### src/rtl/cart_cpu_bus_bridge.sv
// cart_cpu_bus_bridge: cartridge-side CPU bus front end.
// Classifies each CPU access, strobes mapper register writes, and runs the
// PRG ROM/RAM request/ack handshake with a bounded wait. Also keeps the
// open-bus value and registers the active-low CPU IRQ.
// Optional feature: define CART_BUS_RMW_FILTER_EN to suppress the second of
// two back-to-back mapper register writes (6502 read-modify-write dummy write).
module cart_cpu_bus_bridge #(
  parameter int unsigned TIMEOUT_CYCLES = 255
) (
  input  logic        clk_i,
  input  logic        rst_n_i,
  input  logic        cpu_req_i,
  input  logic        cpu_wr_i,
  input  logic [15:0] cpu_addr_i,
  input  logic [7:0]  cpu_wr_data_i,
  output logic        cpu_ack_o,
  output logic [7:0]  cpu_rd_data_o,
  output logic        busy_o,
  output logic        mapper_wr_o,
  output logic [14:0] mapper_addr_o,
  output logic [7:0]  mapper_wr_data_o,
  output logic [14:0] prg_rom_addr_o,
  output logic [12:0] prg_ram_addr_o,
  input  logic        prg_ram_en_i,
  input  logic        prg_ram_wr_en_i,
  input  logic        mapper_irq_i,
  output logic        mem_req_o,
  output logic        mem_sel_o,
  output logic        mem_wr_o,
  output logic [7:0]  mem_wr_data_o,
  input  logic        mem_ack_i,
  input  logic [7:0]  mem_rd_data_i,
  output logic        timeout_o,
  output logic        cpu_irq_n_o
);

  typedef enum logic [1:0] {S_IDLE, S_MEM, S_ACK} state_e;
  typedef enum logic [2:0] {K_OPEN, K_MAPPER_WR, K_ROM_RD, K_RAM_RD, K_RAM_WR, K_DROP} kind_e;

  // Last counter value before the wait is abandoned.
  localparam logic [7:0] TO_LAST = 8'(TIMEOUT_CYCLES - 1);

  state_e      state_q, state_d;
  kind_e       kind_q, kind_d, dec_kind;
  logic        wr_q, wr_d;
  logic [14:0] addr_q, addr_d;
  logic [7:0]  wdata_q, wdata_d;
  logic [7:0]  rdata_q, rdata_d;
  logic [7:0]  open_q, open_d;
  logic [7:0]  cnt_q, cnt_d;
  logic        to_q, to_d;
  logic        irq_n_q;
  logic        accept;

  assign accept = (state_q == S_IDLE) && cpu_req_i;

  // Classify the access presented on the CPU bus.
  always_comb begin
    dec_kind = K_OPEN;
    if (cpu_addr_i[15]) begin
      dec_kind = cpu_wr_i ? K_MAPPER_WR : K_ROM_RD;
    end else if (cpu_addr_i[14:13] == 2'b11) begin
      if (cpu_wr_i) dec_kind = (prg_ram_en_i && prg_ram_wr_en_i) ? K_RAM_WR : K_DROP;
      else          dec_kind = prg_ram_en_i ? K_RAM_RD : K_OPEN;
    end
  end

  // Access sequencer: next state and datapath updates.
  always_comb begin
    state_d = state_q;
    kind_d  = kind_q;
    wr_d    = wr_q;
    addr_d  = addr_q;
    wdata_d = wdata_q;
    rdata_d = rdata_q;
    open_d  = open_q;
    cnt_d   = cnt_q;
    to_d    = to_q;
    case (state_q)
      S_IDLE: begin
        if (cpu_req_i) begin
          kind_d  = dec_kind;
          wr_d    = cpu_wr_i;
          addr_d  = cpu_addr_i[14:0];
          wdata_d = cpu_wr_data_i;
          // Non-memory reads return the open-bus value unchanged.
          rdata_d = open_q;
          cnt_d   = 8'd0;
          if (dec_kind == K_ROM_RD || dec_kind == K_RAM_RD || dec_kind == K_RAM_WR)
            state_d = S_MEM;
          else
            state_d = S_ACK;
        end
      end
      S_MEM: begin
        // An ack in the final counted cycle takes priority over the timeout.
        if (mem_ack_i) begin
          rdata_d = mem_rd_data_i;
          state_d = S_ACK;
        end else if (cnt_q == TO_LAST) begin
          to_d    = 1'b1;
          rdata_d = open_q;
          state_d = S_ACK;
        end else begin
          cnt_d = cnt_q + 8'd1;
        end
      end
      S_ACK: begin
        state_d = S_IDLE;
        if (wr_q)                  open_d = wdata_q;
        else if (kind_q != K_OPEN) open_d = rdata_q;
      end
      default: state_d = S_IDLE;
    endcase
  end

  // Sequencer and datapath registers.
  always_ff @(posedge clk_i or negedge rst_n_i) begin
    if (!rst_n_i) begin
      state_q <= S_IDLE;
      kind_q  <= K_OPEN;
      wr_q    <= 1'b0;
      addr_q  <= '0;
      wdata_q <= '0;
      rdata_q <= '0;
      open_q  <= '0;
      cnt_q   <= '0;
      to_q    <= 1'b0;
    end else begin
      state_q <= state_d;
      kind_q  <= kind_d;
      wr_q    <= wr_d;
      addr_q  <= addr_d;
      wdata_q <= wdata_d;
      rdata_q <= rdata_d;
      open_q  <= open_d;
      cnt_q   <= cnt_d;
      to_q    <= to_d;
    end
  end

  // IRQ resynchronised to active-low, independent of the sequencer.
  always_ff @(posedge clk_i or negedge rst_n_i) begin
    if (!rst_n_i) irq_n_q <= 1'b1;
    else          irq_n_q <= ~mapper_irq_i;
  end

`ifdef CART_BUS_RMW_FILTER_EN
  logic prev_mwr_q, filt_q;

  // Remember whether the previous accepted request was a mapper write.
  always_ff @(posedge clk_i or negedge rst_n_i) begin
    if (!rst_n_i) begin
      prev_mwr_q <= 1'b0;
      filt_q     <= 1'b0;
    end else if (accept) begin
      prev_mwr_q <= (dec_kind == K_MAPPER_WR);
      filt_q     <= (dec_kind == K_MAPPER_WR) && prev_mwr_q;
    end
  end

  assign mapper_wr_o = (state_q == S_ACK) && (kind_q == K_MAPPER_WR) && !filt_q;
`else
  assign mapper_wr_o = (state_q == S_ACK) && (kind_q == K_MAPPER_WR);
`endif

  assign cpu_ack_o        = (state_q == S_ACK);
  assign cpu_rd_data_o    = rdata_q;
  assign busy_o           = (state_q != S_IDLE);
  assign mapper_addr_o    = addr_q;
  assign mapper_wr_data_o = wdata_q;
  assign prg_rom_addr_o   = addr_q;
  assign prg_ram_addr_o   = addr_q[12:0];
  assign mem_req_o        = (state_q == S_MEM);
  assign mem_sel_o        = mem_req_o && (kind_q == K_RAM_RD || kind_q == K_RAM_WR);
  assign mem_wr_o         = mem_req_o && (kind_q == K_RAM_WR);
  assign mem_wr_data_o    = wdata_q;
  assign timeout_o        = to_q;
  assign cpu_irq_n_o      = irq_n_q;

endmodule

### config.mk
export PLATFORM = asap7
export DESIGN_NAME = cart_cpu_bus_bridge
export DESIGN_NICKNAME = d
export VERILOG_FILES = /design/src/rtl/cart_cpu_bus_bridge.sv
export SDC_FILE = /design/constraint.sdc
export NUM_CORES = 1
export LEC_CHECK = 0
export BUFFER_PORTS_ARGS = -buffer_cell BUFx2_ASAP7_75t_R
export CORE_ASPECT_RATIO = 0.6
export CORE_MARGIN = 1
export CORE_UTILIZATION = 46
export CORNER = BC
export CTS_CLUSTER_DIAMETER = 40
export CTS_CLUSTER_SIZE = 30
export DETAILED_ROUTE_END_ITERATION = 16
export PLACE_DENSITY = 0.77
export SLEW_MARGIN = 10
export SYNTH_ARGS = -nofsm -noshare
export SYNTH_HDL_FRONTEND = slang
export SYNTH_SLANG_ARGS = --single-unit
### constraint.sdc
# times in ps, capacitances in fF
create_clock -name clk_i -period 209 [get_ports clk_i]
set_clock_uncertainty 15 [all_clocks]
set_input_delay 10.45 -clock clk_i [delete_from_list [all_inputs] [get_ports clk_i]]
set_output_delay 10.45 -clock clk_i [all_outputs]
set_load 5 [all_outputs]
==> run summary, run 1 <==
Die Y: 9.514 µm
P per Cell Area: 29980 nW/µm²
Compound-Gate Fraction of Synth Area: 16.74%
cell area after synthesis: 43.29 µm²
Crit. End Element: flop
DP Wirelength: 716.8 µm
max-slew violation count: 0
max-cap check violation count: 0
io pins: 115
reg-to-reg critical path startpoint: cnt_q[6]
post-synthesis simple-gate area fraction: 20.24%
post-synth top area cell: DFFASRHQNx1
final hold vios: 0
worst min path class: input port to flop
Clock Tree Root: BUFx4
Port Buf Inserts: 114
CP arrival: 232 ps
first-pass GRT wire length: 1.630 mm
vias in the first global route: 3501
RSZ-0062 raised after global routing: true
pin count of the biggest net entering global routing: 30
post-synthesis adder-cell area fraction: 0%
CTS Buf Count: 5
core area: 90.94 µm²
htree depth: 2
crit start category: flop
status: complete, but fails checks
fraction of final layout cells sized beyond drive strength 1: 56.45%
Fin Setup TNS: -34.56 ps
Routed Wire Length: 1.045 mm
Fmax achieved: 4656 MHz
routed wl M3: 445 µm
clock-pin slew on the worst setup and hold paths: 22 ps
Async S/R FF share, synth: 100.0%
Req. time, crit path: 226 ps
critical path class: flop to flop
post-synth top area share: 48.16%
Antenna Cells: 0
Synth area leaders: DFFASRHQNx1 48%, BUFx2 8.4%, AO21x1 7.5%
CTS Buffer Depth: 2
overall power: 1.913 mW
GR Util All Layers: 9.296%
Worst Max-Slew Pin Slew: 57.00 ps
DR iter-0 viols: 60
Place WS: 0.9639 ps
largest family of logic cells by synthesized area: simple AND/OR/NAND/NOR gates
M4 routed WL: 158 µm
Vias/cell: 5.842
DR vias: 3803
TritonRoute pass-1 iters: 4
die area: 138.2 µm²
fin crit share: 102.8%
syn avg cell area: 0.1328 µm²
ys flop type: DFFASRHQNx1
starting density of the core: 47.60%
P&R area growth vs syn: 47.36%
post-layout min period: 214.8 ps
CP startpoint: cnt_q[6]
Seq/Total Area, Yosys: 48.16%
gpl congestion: 0.5499
P_leak: 33.98 nW
post-synthesis xor/xnor area fraction: 0.7410%
worst vdd ir: 7.895 mV
reg2reg path depth: 6
wire length per cell: 1.605 µm
nets@finish: 636
worst-path maximum fanout: 5
cells after synthesis: 326
final setup violating endpoints: 7
setup ws final: -5.781 ps
R2R Setup Slk: -6 ps
ANT nets after route: 0
M2 wire length: 389 µm
GR Overflow Total: 0
Site Rows: 27
Sink Count: 55
DRC violation count after routing: 0
Worst Setup EP: cpu_rd_data_o[2]
failing checks: negative setup slack
worst-skew pair later-pin latency: 45 ps
R2R Path End: cpu_rd_data_o[2]
Yosys reg bits: 55
post-synth cell types: 27
Synth Warn #: 1
die span in x: 14.52 µm
Slew headroom: 82.19%
TritonCTS clock tree: done
## Yosys cell counts (2+ instances only)
cell type,n
OR3x1,4
NOR2x1,11
OA21x2,26
OA211x2,2
AND2x2,29
AO21x1,37
BUFx2,50
OR2x2,5
INVx1,46
AND4x1,4
DFFASRHQNx1,55
OR4x1,2
NAND2x1,31
XOR2x2,2
AND3x1,10
## cell usage in the layout (no fill, tap or decap)
| master | instances |
|---|---|
| BUFx3 | 25 |
| AOI21x1 | 1 |
| AND2x2 | 29 |
| BUFx4f | 1 |
| TIEHIx1 | 55 |
| AO221x2 | 1 |
| NAND2x2 | 1 |
| DFFASRHQNx1 | 55 |
| OA31x2 | 1 |
| AO21x1 | 37 |
| OR2x2 | 5 |
| OR3x1 | 4 |
| XOR2x2 | 2 |
| OA21x2 | 26 |
| NOR2x1 | 11 |
| NAND2x1 | 30 |
| OR4x1 | 2 |
| BUFx2 | 234 |
| AND4x1 | 4 |
| OAI21x1 | 1 |
| AO211x2 | 1 |
| AO32x1 | 1 |
| AND3x1 | 10 |
| INVx1 | 46 |
| BUFx6f | 3 |
| BUFx4 | 5 |
| OA211x2 | 2 |
| AOI211x1 | 1 |
| NAND3x1 | 1 |
| BUFx12 | 1 |
| OR5x1 | 1 |
## cells by family after synthesis
logic type / count (synthesis)
buffers and inverters: 98
DFF: 55
other: 1
xor gates and xnor gates: 2
and+or+nand+nor: 98
AOI/OAI and AO/OA: 72
## layer usage
layer	track usage, %	part of all wire [%]
M3	16.51	43
M2	21.25	37
M5	2.750	4.9
M7	0	0
M4	5.382	15
M6	0	0
## how the worst min path moves through the flow
stage	startpoint	end	slack (ps)	cells after the start
detailed placement	mapper_irq_i	cpu_irq_n_o	0.5	2
floorplan	rst_n_i	cpu_irq_n_o	-30	0
global placement	mapper_irq_i	cpu_irq_n_o	0.3	2
CTS	mapper_irq_i	cpu_irq_n_o	-16	5
finish	mem_rd_data_i[4]	cpu_rd_data_o[4]	2	5
global route	cpu_addr_i[13]	kind_q[2]	0.3	5
## metrics by stage
stage / area (µm²) / std cells / utilization [%] / hold slack (ps)
final: 63.79 / 651 / 70.15 / 1.583
after global routing: 63.79 / 651 / 70.15 / 0.3326
after CTS: 62.74 / 638 / 68.99 / -15.52
after detailed placement: 53.67 / 519 / 59.02 / 0.5368
after global placement: 53.67 / 519 / 59.02 / 0.2654
after floorplan: 45.65 / 380 / - / -30.34
## worst max-delay path, cell delays in order (launching register included)
cell	delay (ps)
DFFASRHQNx1	46
OR4x1	31
OR5x1	31
AO221x2	33
BUFx6f	19
NAND2x1	8
OA21x2	17
## final cells by class
type,count,area [µm²]
inverter,46,2.012
fill,476,27.15
sequential,55,20.85
tap,54,1.575
timing repair buffer,261,19.65
multi-input combinational,172,16.40
tie,55,2.406
clock buffer,8,0.8894
## registers in the layout, indices dropped and copies added, names as in the netlist
| register | count |
|---|---|
| kind_q | 3 |
| cnt_q | 8 |
| cpu_rd_data_o | 8 |
| open_q | 8 |
| state_q | 2 |
| cpu_irq_n_o | 1 |
| mapper_addr_o | 15 |
| timeout_o | 1 |
| mapper_wr_data_o | 8 |
| wr_q | 1 |
## power breakdown
group	leakage, nW	internal [mW]	switching [mW]	total (mW)
Clock	0.696	0.102	0.121	0.223
Sequential	6.35	0.521	0.0913	0.612
Combinational	26.9	0.479	0.598	1.08
Total	34.0	1.10	0.810	1.91
## what timing repair did
action,in CTS,in global routing
hold buffers,108,9
setup endpoints to repair,7,9
setup buffers,3,3
gates resized for setup,2,1
endpoints found under the hold margin,95,7
gates cloned,0,1
Power figures use the tool's default switching activity.
==> inputs of run 2 (changes only) <==
- CORE_UTILIZATION: 46 -> 44
- PLACE_DENSITY: 0.77 -> 0.74
==> run 2 against run 1 <==
Net effect: the flow still finishes with violations (negative setup slack); via count is 0.21% higher; utilization is 4.4 points lower; clock power hardly changed; non-clock buffer count is 4 lower; sequential cell count stayed put; hold slack worse by 1.1 ps; wire length is 0.48% higher; die area is 3.8% higher; final area is 0.66% lower; sequential power hardly changed; highest routed layer unchanged; critical path depth stayed put; critical endpoint is now cpu_rd_data_o[6].
==> run summary, run 2 (same netlist as run 1, synthesis figures left out) <==
M4 routed WL: 141 µm
final hold vios: 0
P&R area growth vs syn: 46.38%
Clock Tree Root: BUFx4
vias in the first global route: 3512
max-cap check violation count: 0
Sink Count: 55
dpl cell area: 53.17 µm²
Largest register FFs: 15
DR vias: 3811
DR iter-0 viols: 70
ANT nets after route: 0
GR Overflow Total: 0
M2 wire length: 393 µm
fin util: 65.77%
RSZ-0062 raised after global routing: true
Routed Wire Length: 1.050 mm
post-layout min period: 215.4 ps
worst-skew pair later-pin latency: 44 ps
CP arrival: 233 ps
Site Rows: 28
critical path class: flop to flop
wire length per cell: 1.618 µm
Crit. End Element: flop
setup ws final: -6.415 ps
Fmax achieved: 4642 MHz
fin crit share: 103.1%
starting density of the core: 44.93%
final setup violating endpoints: 7
Vias/cell: 5.872
pin count of the biggest net entering global routing: 27
core area: 96.34 µm²
clock-pin slew on the worst setup and hold paths: 22 ps
first-pass GRT wire length: 1.615 mm
cell area after layout: 63.36 µm²
Antenna Cells: 0
CTS Buffer Depth: 2
worst vdd ir: 7.458 mV
gpl congestion: 0.5499
status: complete, but fails checks
Fin Setup TNS: -11.83 ps
most common cell after layout, fill and taps aside: BUFx2
commonest cells after routing, fill and taps aside: 233 x BUFx2, 55 x DFFASRHQNx1, 55 x TIEHIx1
htree depth: 2
routed wl M3: 457 µm
Place WS: -9.123 ps
Slew headroom: 70.02%
worst min path class: input port to flop
crit start category: flop
die span in x: 14.81 µm
P_leak: 33.33 nW
DRC violation count after routing: 0
nets@finish: 632
Worst Max-Slew Pin Slew: 95.93 ps
max-slew violation count: 0
fraction of final layout cells sized beyond drive strength 1: 56.16%
P per Cell Area: 30040 nW/µm²
TritonRoute pass-1 iters: 4
CTS Buf Count: 5
Port Buf Inserts: 114
GR Util All Layers: 8.961%
die area: 143.4 µm²
Req. time, crit path: 226 ps
Die Y: 9.683 µm
DP Wirelength: 705.6 µm
failing checks: negative setup slack
worst-path maximum fanout: 9
TritonCTS clock tree: done
io pins: 115
run 2: changes by cell type in the layout (fill, tap and decap cells not counted):
cell / before / now
BUFx4f: 1 / 0
BUFx6f: 3 / 1
INVx1: 46 / 45
AO221x2: 1 / 0
BUFx2: 234 / 233
INVx2: 0 / 1
AO221x1: 0 / 1
run 2: final timing paths:
check                                 start          endpoint  slack [ps]  cells after the start
min in group asynchronous           rst_n_i          cnt_q[2]           9                      6
hold / removal             mem_rd_data_i[0]  cpu_rd_data_o[0]         0.5                      5
hold reg to reg                   timeout_o         timeout_o          32                      2
max in group asynchronous           rst_n_i       cpu_irq_n_o         110                      6
setup / recovery                   cnt_q[4]  cpu_rd_data_o[6]          -6                      6
setup reg to reg                   cnt_q[4]  cpu_rd_data_o[6]          -6                      6
run 2: worst max-delay path, stage by stage (launching register included):
cell,delay (ps)
DFFASRHQNx1,47
OR4x1,31
OR5x1,31
AO221x1,27
BUFx6f,18
NAND2x1,11
OA31x2,21
run 2: repair_timing:
action                     CTS  global route
pin swaps                    0             5
hold buffers               107            10
gates resized for setup      0             3
setup buffers                3             4
hold endpoints to repair    67             7
gates cloned                 0             1
setup endpoints to repair   11            11
run 2: metrics by stage:
step | total power [mW] | hold WS, ps | cells
global route | 1.963 | 0.3072 | 649
finish | 1.903 | 0.4700 | 649
CTS | 1.888 | -15.22 | 634
detailed placement | 1.598 | 0.3658 | 516
global placement | 1.591 | 0.2815 | 516
floorplan | 1.420 | -30.34 | 380
run 2: layout make-up:
class                      count  area (µm²)
multi-input combinational    172       16.39
tie                           55       2.406
fill                         508       32.98
sequential                    55       20.85
inverter                      46       2.027
clock buffer                   8      0.8894
timing repair buffer         257       19.17
tap                           56       1.633
run 2: power by group:
group / switching, mW / internal, mW / total [mW]
combinational: 0.594 / 0.473 / 1.07
sequential: 0.0909 / 0.521 / 0.612
clock: 0.122 / 0.102 / 0.224
total: 0.807 / 1.10 / 1.90
run 2: per-layer routing:
layer / vias up / part of all wire [%] / track usage [%]
M7: - / 0 / 0
M6: 0 / 0 / 0
M5: 0 / 5.4 / 2.853
M4: 68 / 13 / 4.492
M3: 295 / 44 / 16.65
M2: 1982 / 37 / 20.05
M1: 1466 / - / -
==> inputs of run 3 (changes only) <==
- CELL_PAD_IN_SITES_DETAIL_PLACEMENT: not set -> 0
- CELL_PAD_IN_SITES_GLOBAL_PLACEMENT: not set -> 1
- CORE_UTILIZATION: 44 -> 36
- PLACE_DENSITY: 0.74 -> not set
- PLACE_DENSITY_LB_ADDON: not set -> 0.08
==> run 3 against run 2 <==
Net effect: the flow still finishes with violations (negative setup slack); total power up 0.64%; clock power up 8%; global-route usage down 1.4 points; count of clock-buffer cells in the layout down 1; utilization down 12 points; first-iteration DRC count up 4.3%; sequential power down 0.7%; critical path depth unchanged; highest routed layer unchanged; via count down 3.1%; sequential share of layout area down 0.083 points.
==> run summary, run 3 (same netlist as run 1, synthesis figures left out) <==
crit start category: flop
fraction of final layout cells sized beyond drive strength 1: 55.69%
Fmax achieved: 4713 MHz
first-pass GRT wire length: 1.656 mm
Vias/cell: 5.674
vias in the first global route: 3645
Place WS: -0.6414 ps
P&R area growth vs syn: 46.75%
die span in x: 16.16 µm
DR vias: 3694
die area: 169.5 µm²
fin util: 53.85%
area of the multi-input gates: 16.34 µm²
worst-path maximum fanout: 5
Placed Cells: 525
worst min path class: input port to async pin
htree depth: 2
Site Rows: 31
CTS Buf Count: 5
GR Overflow Total: 0
Clock Tree Root: BUFx4
cell area after layout: 63.53 µm²
FF+latch area: 20.85 µm²
post-layout min period: 212.2 ps
worst vdd ir: 6.421 mV
worst-skew pair later-pin latency: 45 ps
RSZ-0062 raised after global routing: true
Largest register FFs: 15
DP Wirelength: 741.8 µm
P per Cell Area: 30150 nW/µm²
starting density of the core: 36.70%
reg2reg path depth: 6
R2R Path End: cpu_rd_data_o[0]
final setup violating endpoints: 7
critical path class: flop to flop
Slew headroom: 79.35%
fin crit share: 101.5%
CTS Buffer Depth: 2
status: complete, but fails checks
overall power: 1.916 mW
nets@finish: 628
wire length per cell: 1.575 µm
dpl cell area: 53.84 µm²
P_leak: 33.42 nW
final hold vios: 0
max-cap check violation count: 0
io pins: 115
Worst Max-Slew Pin Slew: 66.09 ps
reg-to-reg critical path startpoint: cnt_q[5]
fill cell count: 724
commonest cells after routing, fill and taps aside: 229 x BUFx2, 55 x DFFASRHQNx1, 55 x TIEHIx1
Sink Count: 55
TritonRoute pass-1 iters: 3
Crit. End Element: flop
ANT nets after route: 0
Die Y: 10.49 µm
DRC violation count after routing: 0
Routed Wire Length: 1.025 mm
R2R Setup Slk: -3 ps
max-slew violation count: 0
Non-Filler Instances: 651
setup ws final: -3.166 ps
failing checks: negative setup slack
gpl congestion: 0.5646
crit-path cells: OR4x1 -> OR5x1 -> AO221x2 -> BUFx6f -> NAND2x1 -> OA21x2
pin count of the biggest net entering global routing: 39
WHS: 0.03741 ps
GR Util All Layers: 7.571%
Antenna Cells: 0
core area: 118.0 µm²
TritonCTS clock tree: done
Worst Path Buf+Inv: 1
Fin Setup TNS: -14.52 ps
Port Buf Inserts: 114
slowest CP cell: DFFASRHQNx1
most common cell after layout, fill and taps aside: BUFx2
CP arrival: 229 ps
clock-pin slew on the worst setup and hold paths: 22 ps
Crit path max-delay family: simple AND/OR/NAND/NOR gates
crit-path max cell delay: 45 ps
DR iter-0 viols: 73
Req. time, crit path: 226 ps
[run 3: tightest hold or removal path, delay by kind of cell]
kind / cells / cell delay (ps)
buffers and inverters: 5 / 74
[run 3: area by class of cell]
cell class / count / share of cell area (%)
tie: 55 / 3.787
clock inverter: 1 / 0.1148
tap: 62 / 2.846
multi-input combinational: 172 / 25.73
clock buffer: 7 / 1.446
timing repair buffer: 253 / 30.09
sequential: 55 / 32.82
inverter: 46 / 3.167
[run 3: metal layers]
layer / global-route usage (%) / wire (µm) / vias up
M7: 0 / 0 / -
M6: 0 / 0 / 0
M5: 2.582 / 46 / 0
M4: 3.415 / 99 / 71
M3: 13.57 / 434 / 205
M2: 17.77 / 444 / 1960
M1: - / - / 1458
[run 3: power by group]
part	switching, mW	internal (mW)	total, mW	leakage [nW]
Combinational	0.594	0.473	1.07	26.3
Clock	0.126	0.114	0.241	0.810
Sequential	0.0873	0.521	0.608	6.35
Total	0.807	1.11	1.92	33.4
[run 3: what timing repair did]
action	CTS	global route
setup endpoints to repair	7	7
setup buffers	2	0
cloned	1	0
hold buffers	109	6
resized for setup	3	0
endpoints found under the hold margin	96	5
[run 3: worst max path at each step]
stage / from / to / slack, ps / cells past startpoint
finish: cnt_q[5] / cpu_rd_data_o[0] / -3 / 6
global route: cnt_q[3] / cpu_rd_data_o[7] / -7 / 6
global placement: cnt_q[6] / cpu_rd_data_o[7] / 2 / 6
CTS: cnt_q[5] / cpu_rd_data_o[0] / -2 / 6
detailed placement: cnt_q[6] / cpu_rd_data_o[0] / -0.6 / 6
floorplan: cnt_q[4] / cpu_rd_data_o[5] / -13 / 7
